### src/rtl/nim_pkg.sv
// Shared Nim game types and constants: press-arbitration priority token
// and the system-clock-derived default debounce window.
package nim_pkg;

  typedef enum logic {PRI_LEFT = 1'b0, PRI_RIGHT = 1'b1} pri_t;

  localparam int NIM_CLK_HZ              = 100_000_000;
  localparam int NIM_DEBOUNCE_CYCLES     = NIM_CLK_HZ / 100;
  localparam int NIM_SYNC_STAGES_DEFAULT = 2;

  function automatic pri_t pri_toggle(input pri_t cur);
    pri_t nxt;
    case (cur)
      PRI_LEFT:  nxt = PRI_RIGHT;
      PRI_RIGHT: nxt = PRI_LEFT;
      default:   nxt = PRI_LEFT;
    endcase
    return nxt;
  endfunction

endpackage

### src/rtl/btn_debounce.sv
// One button channel: metastability synchronizer, saturating stability
// counter and debounced level register with a rising-level press strobe.
module btn_debounce #(
  parameter int SYNC_STAGES     = 2,
  parameter int DEBOUNCE_CYCLES = 1_000_000,
  parameter int CNT_W           = $clog2(DEBOUNCE_CYCLES + 1)
) (
  input  logic clk,
  input  logic rst,
  input  logic btn,
  output logic lvl,
  output logic press
);

  localparam logic [CNT_W-1:0] CNT_LAST = CNT_W'(DEBOUNCE_CYCLES - 1);
  localparam logic [CNT_W-1:0] CNT_ONE  = CNT_W'(1);

  logic [SYNC_STAGES-1:0] sync_chain_r;
  logic                   sync_s;
  logic [CNT_W-1:0]       cnt_r;
  logic [CNT_W-1:0]       cnt_s;
  logic                   lvl_r;
  logic                   lvl_s;
  logic                   press_s;

  // Synchronizer chain; only the last stage is used downstream.
  always_ff @(posedge clk or negedge rst) begin
    if (!rst) begin
      sync_chain_r <= '0;
    end else begin
      sync_chain_r <= {sync_chain_r[SYNC_STAGES-2:0], btn};
    end
  end

  assign sync_s = sync_chain_r[SYNC_STAGES-1];

  // Level flips only after the synchronized input disagrees for the full window.
  always_comb begin
    cnt_s   = cnt_r;
    lvl_s   = lvl_r;
    press_s = 1'b0;
    if (sync_s != lvl_r) begin
      if (cnt_r >= CNT_LAST) begin
        lvl_s   = ~lvl_r;
        cnt_s   = '0;
        press_s = ~lvl_r;
      end else begin
        cnt_s = cnt_r + CNT_ONE;
      end
    end else begin
      cnt_s = '0;
    end
  end

  // Counter and debounced level state.
  always_ff @(posedge clk or negedge rst) begin
    if (!rst) begin
      cnt_r <= '0;
      lvl_r <= 1'b0;
    end else begin
      cnt_r <= cnt_s;
      lvl_r <= lvl_s;
    end
  end

  assign lvl   = lvl_r;
  assign press = press_s;

endmodule

### src/rtl/player_input_conditioner.sv
// Conditions both player buttons into clean one-cycle press pulses and
// serialises simultaneous presses using an alternating priority token.
module player_input_conditioner
  import nim_pkg::*;
#(
  parameter int SYNC_STAGES     = NIM_SYNC_STAGES_DEFAULT,
  parameter int DEBOUNCE_CYCLES = NIM_DEBOUNCE_CYCLES,
  parameter int CNT_W           = $clog2(DEBOUNCE_CYCLES + 1)
) (
  input  logic clk,
  input  logic rst,
  input  logic i_btn_l,
  input  logic i_btn_r,
  output logic o_ilp,
  output logic o_irp,
  output logic o_lvl_l,
  output logic o_lvl_r,
  output logic o_conflict
);

  logic press_l_s;
  logic press_r_s;
  logic lvl_l_s;
  logic lvl_r_s;

  pri_t token_r;
  pri_t token_s;
  logic pending_r;
  logic pending_s;
  logic ilp_r;
  logic ilp_s;
  logic irp_r;
  logic irp_s;
  logic conflict_r;
  logic conflict_s;

  btn_debounce #(
    .SYNC_STAGES     (SYNC_STAGES),
    .DEBOUNCE_CYCLES (DEBOUNCE_CYCLES),
    .CNT_W           (CNT_W)
  ) u_deb_l (
    .clk   (clk),
    .rst   (rst),
    .btn   (i_btn_l),
    .lvl   (lvl_l_s),
    .press (press_l_s)
  );

  btn_debounce #(
    .SYNC_STAGES     (SYNC_STAGES),
    .DEBOUNCE_CYCLES (DEBOUNCE_CYCLES),
    .CNT_W           (CNT_W)
  ) u_deb_r (
    .clk   (clk),
    .rst   (rst),
    .btn   (i_btn_r),
    .lvl   (lvl_r_s),
    .press (press_r_s)
  );

  // Arbitration: the deferred pulse belongs to the player now holding the
  // token, because the token flips in the same cycle the deferral is made.
  always_comb begin
    ilp_s      = 1'b0;
    irp_s      = 1'b0;
    conflict_s = 1'b0;
    pending_s  = 1'b0;
    token_s    = token_r;
    if (pending_r) begin
      if (token_r == PRI_LEFT) begin
        ilp_s = 1'b1;
      end else begin
        irp_s = 1'b1;
      end
    end else if (press_l_s && press_r_s) begin
      conflict_s = 1'b1;
      pending_s  = 1'b1;
      token_s    = pri_toggle(token_r);
      if (token_r == PRI_LEFT) begin
        ilp_s = 1'b1;
      end else begin
        irp_s = 1'b1;
      end
    end else if (press_l_s) begin
      ilp_s = 1'b1;
    end else if (press_r_s) begin
      irp_s = 1'b1;
    end else begin
      ilp_s = 1'b0;
    end
  end

  // Arbitration state and registered pulse outputs.
  always_ff @(posedge clk or negedge rst) begin
    if (!rst) begin
      token_r    <= PRI_LEFT;
      pending_r  <= 1'b0;
      ilp_r      <= 1'b0;
      irp_r      <= 1'b0;
      conflict_r <= 1'b0;
    end else begin
      token_r    <= token_s;
      pending_r  <= pending_s;
      ilp_r      <= ilp_s;
      irp_r      <= irp_s;
      conflict_r <= conflict_s;
    end
  end

  assign o_ilp      = ilp_r;
  assign o_irp      = irp_r;
  assign o_conflict = conflict_r;
  assign o_lvl_l    = lvl_l_s;
  assign o_lvl_r    = lvl_r_s;

endmodule
### config.mk
export PLATFORM = ihp-sg13g2
export DESIGN_NAME = player_input_conditioner
export DESIGN_NICKNAME = d
export VERILOG_FILES = /design/src/rtl/nim_pkg.sv /design/src/rtl/btn_debounce.sv /design/src/rtl/player_input_conditioner.sv
export SDC_FILE = /design/constraint.sdc
export NUM_CORES = 1
export LEC_CHECK = 0
export BUFFER_PORTS_ARGS = -buffer_cell sg13g2_buf_2
export CAP_MARGIN = 25
export CORE_MARGIN = 17
export CORE_UTILIZATION = 50
export CTS_CLUSTER_SIZE = 6
export DETAILED_ROUTE_END_ITERATION = 6
export PLACE_DENSITY = 0.76
export SYNTH_ARGS = -nofsm -noshare
export SYNTH_HDL_FRONTEND = slang
export SYNTH_HIERARCHICAL = 1
export SYNTH_SLANG_ARGS = --single-unit
### constraint.sdc
create_clock -name clk -period 1.15 [get_ports clk]
set_clock_uncertainty 0.05 [all_clocks]
set_input_delay 0.115 -clock clk [delete_from_list [all_inputs] [get_ports clk]]
set_output_delay 0.115 -clock clk [all_outputs]
set_load 0.02 [all_outputs]
==> out/results.ini, run 1 <==
[synth]
yosys.area.top_type_share=0.496
synth_top_cells_by_area=sg13g2_dfrbpq_1 (50%), sg13g2_xnor2_1 (6.2%), sg13g2_nand4_1 (4.4%)
predominant_post_synthesis_flop_cell=sg13g2_dfrbpq_1
synth-seq-area-share=0.496
ys_ff_latch=50
post_syn_area_per_cell_um2=17.6
syn-instance-count=280
yosys-top-cells-count=sg13g2_dfrbpq_1 (50), sg13g2_xnor2_1 (21), sg13g2_nand3_1 (20), sg13g2_nand4_1 (20), sg13g2_nor2_2 (20)
yosysMostFrequentCell=sg13g2_dfrbpq_1
netlist_area_mm2=0.00494
synth.distinct_cells=31
synth.largest_area_cell=sg13g2_dfrbpq_1
ys.warnings.count=5
syn-num-nets=284

[die]
placementRows=25
floorplan.die.width_um=133
chipHeight_um=133
tapCellCount=0
start_util=0.529
design.core.area_mm2=0.00934
die_area_mm2=0.0178
floorplan.io_pins=9

[worst_setup_path]
critical_path.top_delay_family=simple AND/OR/NAND/NOR gates
critical_path_peak_fanout=3
critPathRequiredTime_ns=1.21
path_cells=and4_1 > a221oi_1 > buf_2 > nand2b_1 > a21oi_2 > nand3b_1 > xnor2_1
worstPathBufferInverterCount=1
cp_data_arrival_time_ns=1.24
critical_path.slowest_cell=sg13g2_dfrbpq_2
criticalPathCategory=reg -> reg
cp-start-kind=flip-flop
endpoint_kind=flip-flop
slowest_delay_ns=0.20

[detailed_routing]
avgViaCountPerCell=6.30
maxUsedRoutingLayer=Metal5
drtPass1Iterations=4
dr_wl_metal3_mm=3.44
drc=0
wirelength_mm=8.22
drtIter0Drc=162
wire_length_on_metal2_mm=4.50
wl_per_cell_um=21.8
wl_metal4_um=263
detail-route-antenna-nets=0
num_vias=2374

[placement]
port-buffer-count=8
post_dp_hpwl_mm=5.65
pre_cts_worst_setup_slack_ns=-0.0497
dpl-instance-area_mm2=0.00537
placed_cells=343
place_congestion=0.436

[cells_and_area]
antenna_cells=0
utilization=0.638
nets=377
instances_no_fill=377
p_r_area_growth_vs_syn_pct=20.7
finished_cell_area_mm2=0.00596
post_route_cells_drive_above_1_share=0.263
n_fill_cell=446

[sta]
final_critical_path_setup_slack_ns=-0.0325
setup_viol=10
max_clock_freq_mhz=846
worst_slew_margin_rel=0.906
setup_total_negative_slack_ns=-0.142
finalHoldViolations=0
fanout_violations=0
report.final.slew_viol_count=0
finalWorstPathRequiredPeriod_ns=1.18
tightest_slew_ns=0.235
layout_worst_path_cycle_share=1.03
grt_setup_unrepaired=yes

[pwr]
power_density_mw_per_mm2=535
cellLeakagePower_uw=0.250
irDropWorstVdd_uv=3780

[cts]
cts.htree.levels=3
cts_buffers=9
max-clock-path-buffers=2
clk-insertion-delay-late_ns=0.23
cts_tree=built
path_clk_slew_ns=0.05
numClockSinks=50
cts_root_buf=sg13g2_buf_4

[global_route]
global_route.usage.total=0.0614
grt_first_pass_wirelength_mm=12.8
global_route.overflow_total=0
grt_start_max_net_pins=9
first_global_vias=2293
initial_antenna_violation_count=0

[run]
cap_viol_max_count=0

[run_status]
status=complete, but fails checks
violations=setup timing

[min_path]
hold_path_class=in -> async

-- worst reg2reg max path, stage by stage, from the launching register on --
cell and delay, ns:
sg13g2_dfrbpq_2 0.20, sg13g2_and4_1 0.17, sg13g2_a221oi_1 0.07, sg13g2_buf_2 0.10
sg13g2_nand2b_1 0.09, sg13g2_a21oi_2 0.09, sg13g2_nand3b_1 0.15, sg13g2_xnor2_1 0.13
-- metrics by stage --
stage / total power, uW / hold WS, ns
after floorplan: 2460 / 0.0972
after global placement: 2490 / 0.142
after detailed placement: 2500 / 0.139
after CTS: 3160 / 0.0759
after global routing: 3290 / 0.0592
final: 3190 / 0.0723
-- state kept, by name, indices dropped and copies added (netlist names), 2 cells and up --
register	count
u_deb_l/cnt_r	20
u_deb_r/sync_chain_r	2
u_deb_r/cnt_r	20
u_deb_l/sync_chain_r	2
-- repair_timing --
item,in CTS,in global routing
hold endpoints to repair,2,0
endpoints found under the setup margin,28,44
pin swaps,6,37
gates resized for setup,9,44
setup buffers,7,11
hold buffers,2,0
-- worst paths after layout --
path,startpoint,to,slack [ns],depth (start not counted)
min reg2reg,u_deb_l/sync_chain_r[0],u_deb_l/sync_chain_r[1],0.15,0
min in group clk,u_deb_l/sync_chain_r[0],u_deb_l/sync_chain_r[1],0.15,0
max reg2reg,u_deb_l/cnt_r[5],token_r,-0.03,7
min,rst,u_deb_l/cnt_r[3],0.07,1
max,u_deb_l/cnt_r[5],token_r,-0.03,7
max in group asynchronous,rst,u_deb_r/cnt_r[17],0.61,3
-- layout make-up --
class	instances	area, um^2	area share
Multi-Input combinational cell	206	2320	0.388
Clock buffer	9	131	0.0219
Clock inverter	6	32.7	0.00548
Inverter	14	76.2	0.0128
Sequential cell	50	2470	0.415
Timing Repair Buffer	92	933	0.156
-- power by group --
group          internal, uW  total, uW  switching, uW
logic                  60.8        129           67.9
clock network           304        678            374
registers              2370       2380           13.1
-- layout by cell type (no fill, tap or decap), types with 14 or more instances in the layout --
master            n
sg13g2_nand3_1   20
sg13g2_xnor2_1   21
sg13g2_o21ai_1   15
sg13g2_nand2_1   16
sg13g2_nor2_2    25
sg13g2_inv_1     20
sg13g2_dfrbpq_1  36
sg13g2_dfrbpq_2  14
sg13g2_buf_2     18
sg13g2_nand4_1   20
sg13g2_buf_1     58
-- metal layers --
| metal | track usage | vias to the layer above |
|---|---|---|
| Metal2 | 0.158 | 1087 |
| Metal5 | 0 | - |
| Metal3 | 0.0952 | 62 |
| Metal1 | - | 1222 |
| Metal4 | 0 | 3 |
-- cell families (layout without fill, tap and decap cells) --
kind of cell | after synthesis | after routing | share of synthesized area
AOI/OAI and AO/OA | 38 | 38 | 0.0731
xor gates and xnor gates | 27 | 27 | 0.0793
buffers and inverters | 24 | 121 | 0.0551
DFF | 50 | 50 | 0.496
muxes | 2 | 2 | 0.00808
and+or+nand+nor | 139 | 139 | 0.289
Note: power is estimated with default switching activity, not from simulation.
==> run 2: changes to the inputs <==
- CORE_ASPECT_RATIO: not set -> 1.5
- PLACE_DENSITY: 0.76 -> 0.74
- clock period: 1.15 -> 1.1 ns (I/O delays scaled with it)
==> run 2 against run 1 <==
Net effect:
- the flow still finishes with violations (setup timing)
- flip-flop and latch count did not move
- sequential power rose by 5%
- worst hold slack improved by 0.065 ns
- largest power group unchanged
==> out/results.ini, run 2 (synthesized netlist as in run 1, its figures left out) <==
[cts]
cts_root_buf=sg13g2_buf_4
cts_tree=built
path_clk_slew_ns=0.05  ; about the same
numClockSinks=50  ; unchanged
cts.htree.levels=3  ; unchanged
max-clock-path-buffers=2  ; unchanged
clk-insertion-delay-late_ns=0.23  ; about the same
cts_buffers=9  ; unchanged

[global_route]
global_route.usage.total=0.0739  ; +0.0125
grt_first_pass_wirelength_mm=14.9  ; +16%
grt_start_max_net_pins=9  ; unchanged
global_route.overflow_total=0  ; unchanged
initial_antenna_violation_count=0  ; unchanged
first_global_vias=2391  ; +4.3%

[detailed_routing]
wl_per_cell_um=22.7  ; +3.9%
drc=0  ; unchanged
detail-route-antenna-nets=0  ; unchanged
wirelength_mm=9.09  ; +11%
num_vias=2514  ; +5.9%
drtPass1Iterations=4  ; unchanged
avgViaCountPerCell=6.27  ; -0.44%
drtIter0Drc=172  ; +6.2%

[cells_and_area]
layout_top_registers=u_deb_l/cnt_r: 20 flops, u_deb_r/cnt_r: 20 flops
post_route_cells_drive_above_1_share=0.294  ; +0.0317
antenna_cells=0  ; unchanged
finished_cell_area_mm2=0.00629  ; +5.5%
layout.cells.most_common=sg13g2_buf_1
nets=401  ; +6.4%
layout_common_cells=sg13g2_buf_1 (71), sg13g2_dfrbpq_1 (32), sg13g2_buf_2 (27), sg13g2_nor2_2 (26), sg13g2_xnor2_1 (21)
p_r_area_growth_vs_syn_pct=27.3

[placement]
place_congestion=0.445  ; +2.3%
dpl-instance-area_mm2=0.00560  ; +4.5%
port-buffer-count=8  ; unchanged
post_dp_hpwl_mm=6.53  ; +16%
pre_cts_worst_setup_slack_ns=-0.0920  ; -0.0423 ns

[worst_setup_path]
critical_path_peak_fanout=6  ; +3
cp_data_arrival_time_ns=1.27  ; +0.03 ns
path_cells=or4_1 > a221oi_1 > buf_2 > o21ai_1 > buf_8 > buf_16 > nor2_2
critical_path.top_delay_family=buffers and inverters
worstPathBufferInverterCount=3  ; +2
slowest_delay_ns=0.23  ; +0.03 ns
worst_r2r_startpoint=u_deb_l/cnt_r[13]
critPathRequiredTime_ns=1.16  ; -0.05 ns
criticalPathCategory=reg -> reg
endpoint_kind=flip-flop
cp-startpoint=u_deb_l/cnt_r[13]
cp-start-kind=flip-flop
critical_path.slowest_cell=sg13g2_or4_1

[sta]
tightest_slew_ns=0.246  ; +0.0108 ns
setup_viol=44  ; +34
finalHoldViolations=0  ; unchanged
finalWorstPathRequiredPeriod_ns=1.20  ; +0.0222 ns
grt_setup_unrepaired=yes
max_clock_freq_mhz=830  ; -1.8%
worst_slew_margin_rel=0.902  ; -0.00429
layout_worst_path_cycle_share=1.10  ; +0.0670
fanout_violations=0  ; unchanged
report.final.slew_viol_count=0  ; unchanged
final_critical_path_setup_slack_ns=-0.105  ; -0.0722 ns

[die]
chipHeight_um=156  ; +17%
start_util=0.523  ; -0.00589
design.core.area_mm2=0.00945  ; +1.1%
die_area_mm2=0.0179  ; +0.78%
floorplan.die.width_um=115  ; -14%
tapCellCount=0  ; unchanged
placementRows=31  ; +24%
floorplan.io_pins=9  ; unchanged

[min_path]
hold_path_class=in -> async

[run]
cap_viol_max_count=0  ; unchanged

[pwr]
report.power.total_uw=3380  ; +6.1%
irDropWorstVdd_uv=8210  ; +120%
cellLeakagePower_uw=0.235  ; -6.2%
power_density_mw_per_mm2=538  ; +0.63%

[run_status]
violations=setup timing
status=complete, but fails checks

==> run 2: changes by cell type in the layout (fill, tap and decap cells not counted), sizes merged <==
cell  delta
buf     +24
==> run 2: final cells by class <==
| type | instances | area, um^2 |
|---|---|---|
| fillers | 475 | 3160 |
| flip-flops and latches | 50 | 2480 |
| multi-input cells | 206 | 2350 |
| repair buffers | 116 | 1220 |
| clock buffers | 9 | 131 |
| inverters | 14 | 76.2 |
| clock inverters | 6 | 32.7 |
==> run 2: worst paths after layout <==
| kind | to | slack [ns] | cells past startpoint |
|---|---|---|---|
| min in group clk | u_deb_r/sync_chain_r[1] | 0.15 | 0 |
| max in group asynchronous | u_deb_l/cnt_r[0] | 0.60 | 3 |
| max | u_deb_l/cnt_r[5] | -0.10 | 7 |
| min | o_conflict | 0.14 | 2 |
| max reg2reg | u_deb_l/cnt_r[5] | -0.10 | 7 |
| min reg2reg | u_deb_r/sync_chain_r[1] | 0.15 | 0 |
==> run 2: worst register-to-register path, stage by stage (launching register included) <==
cell and delay [ns]:
sg13g2_dfrbpq_1 0.19, sg13g2_or4_1 0.23, sg13g2_a221oi_1 0.12, sg13g2_buf_2 0.13
sg13g2_o21ai_1 0.09, sg13g2_buf_8 0.13, sg13g2_buf_16 0.08, sg13g2_nor2_2 0.06
==> run 2: report_power, final <==
group	total [uW]	internal, uW	switching (uW)
Sequential	2490	2480	12.7
Combinational	159	83.3	75.7
Clock	737	318	418
Total	3380	2880	506
==> run 2: per-layer routing <==
layer | global-route usage | wire, um
Metal2 | 0.217 | 5610
Metal3 | 0.0911 | 3030
Metal4 | 0 | 436
Metal5 | 0 | 0
==> run 2: repair_timing <==
| item | 4_1_cts | 5_1_grt |
|---|---|---|
| hold buffers | 2 | 0 |
| resized for setup | 41 | 15 |
| endpoints found under the hold margin | 2 | 0 |
| endpoints found under the setup margin | 45 | 46 |
| setup buffers | 13 | 6 |
| pin swaps | 44 | 16 |
==> run 2: metrics by stage <==
step                hold WS (ns)   util  instances  setup TNS (ns)
finish                     0.137  0.666        401           -2.74
global route               0.130  0.666        401           -5.88
CTS                        0.133  0.650        395           -1.37
detailed placement         0.138  0.593        365           -1.61
global placement           0.135  0.593        365           -1.29
floorplan                 0.0922      -        280         -0.0310
==> run 3: changes to the inputs <==
- ABC_AREA: not set -> 1
==> run 3 against run 2 <==
Net effect:
- the flow still finishes with violations (setup timing)
- clock power down 0.8%
- utilization increased by 7.8 points
- combinational power is 8% lower
- sequential power hardly changed
- largest cell class unchanged
==> out/results.ini, run 3 <==
[run_status]
status=complete, but fails checks
violations=setup timing

[placement]
place_congestion=0.474  ; +6.4%
pre_cts_worst_setup_slack_ns=-0.395  ; -0.303 ns
post_dp_hpwl_mm=4.79  ; -27%
placed_cells=350  ; -4.1%
port-buffer-count=8  ; unchanged

[synth]
synth.largest_area_cell=sg13g2_dfrbpq_1
yosysMostFrequentCell=sg13g2_dfrbpq_1
yosys.area.top_type_share=0.581  ; +0.0849
yosys-top-cells-count=sg13g2_dfrbpq_1 (50), sg13g2_inv_1 (49), sg13g2_nor2_1 (42)
syn-num-nets=266  ; -6.3%
synth-seq-area-share=0.581  ; +0.0849
ys_ff_latch=50  ; unchanged
synth_top_cells_by_area=sg13g2_dfrbpq_1 (58%), sg13g2_nor3_1 (7.7%), sg13g2_nor2_1 (7.2%)
syn-instance-count=262  ; -6.4%
ys.warnings.count=5  ; unchanged
synth.distinct_cells=20  ; -35%
post_syn_area_per_cell_um2=16.1  ; -8.8%
predominant_post_synthesis_flop_cell=sg13g2_dfrbpq_1
netlist_area_mm2=0.00422  ; -15%

[die]
floorplan.die.width_um=109  ; -5.4%
design.core.area_mm2=0.00816  ; -14%
die_area_mm2=0.0160  ; -11%
floorplan.io_pins=9  ; unchanged
start_util=0.517  ; -0.00561
placementRows=29  ; -6.5%
tapCellCount=0  ; unchanged
chipHeight_um=146  ; -5.9%

[sta]
report.final.slew_viol_count=0  ; unchanged
grt_setup_unrepaired=yes
hold-worst-slack_ns=0.0565  ; -0.0809 ns
finalWorstPathRequiredPeriod_ns=1.57  ; +0.364 ns
finalHoldViolations=0  ; unchanged
layout_worst_path_cycle_share=1.43  ; +0.331
max_clock_freq_mhz=637  ; -23%
setup_viol=46  ; +4.5%
final_critical_path_setup_slack_ns=-0.469  ; -0.364 ns
worst_slew_margin_rel=0.905  ; +0.00318
fanout_violations=0  ; unchanged
tightest_slew_ns=0.238  ; -0.00798 ns

[cells_and_area]
p_r_area_growth_vs_syn_pct=43.8
layout_top_registers=u_deb_l/cnt_r: 20 flops, u_deb_r/cnt_r: 20 flops
layout_common_cells=sg13g2_buf_1 (112), sg13g2_dfrbpq_1 (46), sg13g2_inv_1 (43), sg13g2_nor3_2 (40), sg13g2_nor2_1 (32)
post_route_cells_drive_above_1_share=0.314  ; +0.0202
instances_no_fill=423  ; +5.5%
layout.cells.most_common=sg13g2_buf_1
antenna_cells=0  ; unchanged
nets=422  ; +5.2%

[worst_setup_path]
worst_r2r_startpoint=u_deb_r/cnt_r[0]
path_cells=nand2_2 > buf_1 > nor3_2 > nand4_1 > nor3_2 > nand4_1 > nor3_2 > buf_1 > nand4_1 > nand2_1 > nor2_2
cp_data_arrival_time_ns=1.63  ; +0.36 ns
critPathRequiredTime_ns=1.17  ; about the same
slowest_delay_ns=0.20  ; -0.03 ns
criticalPathCategory=reg -> reg
critical_path.slowest_cell=sg13g2_nand4_1
cp-start-kind=flip-flop
endpoint_kind=flip-flop
cp-startpoint=u_deb_r/cnt_r[0]
critical_path_peak_fanout=4  ; -2

[cts]
max-clock-path-buffers=2  ; unchanged
cts_root_buf=sg13g2_buf_4
cts_tree=built
numClockSinks=50  ; unchanged
clk-insertion-delay-late_ns=0.23  ; about the same
cts_buffers=9  ; unchanged
cts.htree.levels=3  ; unchanged
path_clk_slew_ns=0.05  ; about the same

[global_route]
initial_antenna_violation_count=0  ; unchanged
grt_first_pass_wirelength_mm=14.0  ; -5.9%
global_route.usage.total=0.0781  ; +0.00418
first_global_vias=2272  ; -5.0%
global_route.overflow_total=0  ; unchanged
grt_start_max_net_pins=9  ; unchanged

[pwr]
power_frac_clock=0.218  ; about the same
irDropWorstVdd_uv=7670  ; -6.5%
internal-power_uw=2870  ; -0.41%
power_density_mw_per_mm2=553  ; +2.8%
cellLeakagePower_uw=0.173  ; -27%
p_comb_frac=0.044  ; -0.003
power_switching_share=0.146  ; -0.00374
total_switching_power_uw=490  ; -3.3%
seq_power_share=0.738  ; +0.003

[detailed_routing]
wl_per_cell_um=20.3  ; -10%
num_vias=2360  ; -6.1%
avgViaCountPerCell=5.58  ; -11%
drc=0  ; unchanged
drtIter0Drc=238  ; +38%
wirelength_mm=8.59  ; -5.4%
detail-route-antenna-nets=0  ; unchanged
drtPass1Iterations=4  ; unchanged

[min_path]
hold_path_class=in -> async

[run]
cap_viol_max_count=0  ; unchanged

run 3: cell count changes in the layout (fill, tap and decap cells not counted), moves of 15 or more:
cell	before	now
sg13g2_nor3_2	2	40
sg13g2_xnor2_1	21	4
sg13g2_nor2_1	6	32
sg13g2_inv_1	20	43
sg13g2_buf_1	71	112
sg13g2_nand3_1	20	5
run 3: timing repair:
action                     in CTS  in global routing
setup endpoints to repair      46                 46
hold buffers                    2                  0
setup buffers                  65                 14
hold endpoints to repair        2                  0
resized for setup              71                 26
pin swaps                      25                 23
run 3: routing by layer:
layer | GRT usage | wire (um) | up-vias
Metal1 | - | - | 1198
Metal5 | 0 | 0 | -
Metal4 | 0 | 490 | 0
Metal2 | 0.252 | 5460 | 1079
Metal3 | 0.0851 | 2650 | 83
run 3: final timing paths:
kind,to,slack (ns),cells past startpoint
max reg2reg,u_deb_r/cnt_r[16],-0.47,11
min,u_deb_l/sync_chain_r[0],0.06,1
max in group asynchronous,u_deb_r/cnt_r[12],0.58,3
min reg2reg,u_deb_l/sync_chain_r[1],0.15,0
min in group clk,u_deb_l/sync_chain_r[1],0.15,0
max,u_deb_r/cnt_r[16],-0.47,11
run 3: per-stage QoR:
stage,area [um^2],TNS (ns),power [uW],util
floorplan,4240,-10.75,2540,-
global placement,4920,-12.65,2600,0.604
detailed placement,4920,-14.02,2600,0.604
CTS,5920,-11.39,3340,0.726
global route,6070,-20.75,3440,0.744
finish,6070,-16.04,3360,0.744
run 3: area by class of cell:
class                      count  area [um^2]
clock buffer                  10          138
clock inverter                 6         32.7
fill                         350         2090
inverter                      50          321
multi-input combinational    160         1800
sequential                    50         2460
timing repair buffer         147         1310
run 3: worst max-delay path: cells and delay by family, from the launching register on:
kind / cells / cell delay (ns)
and+or+nand+nor: 9 / 1.02
DFF: 1 / 0.19
buffers and inverters: 2 / 0.20
run 3: cells by family after synthesis:
family / Yosys count / synth area share
AND/OR/NAND/NOR: 144 / 0.305
buffers and inverters: 52 / 0.0718
flip-flops: 50 / 0.581
AO/OA/AOI/OAI: 12 / 0.0284
XOR/XNOR: 4 / 0.0138
run 3: power groups by stage:
stage          sequential [uW]  clock [uW]  combinational, uW
3_3_place_gp              2510           0               87.4
3_5_place_dp              2510           0               89.2
5_1_grt                   2470         805                160
2_1_floorplan             2510           0               29.8
4_1_cts                   2470         741                129
6_report                  2480         731                147
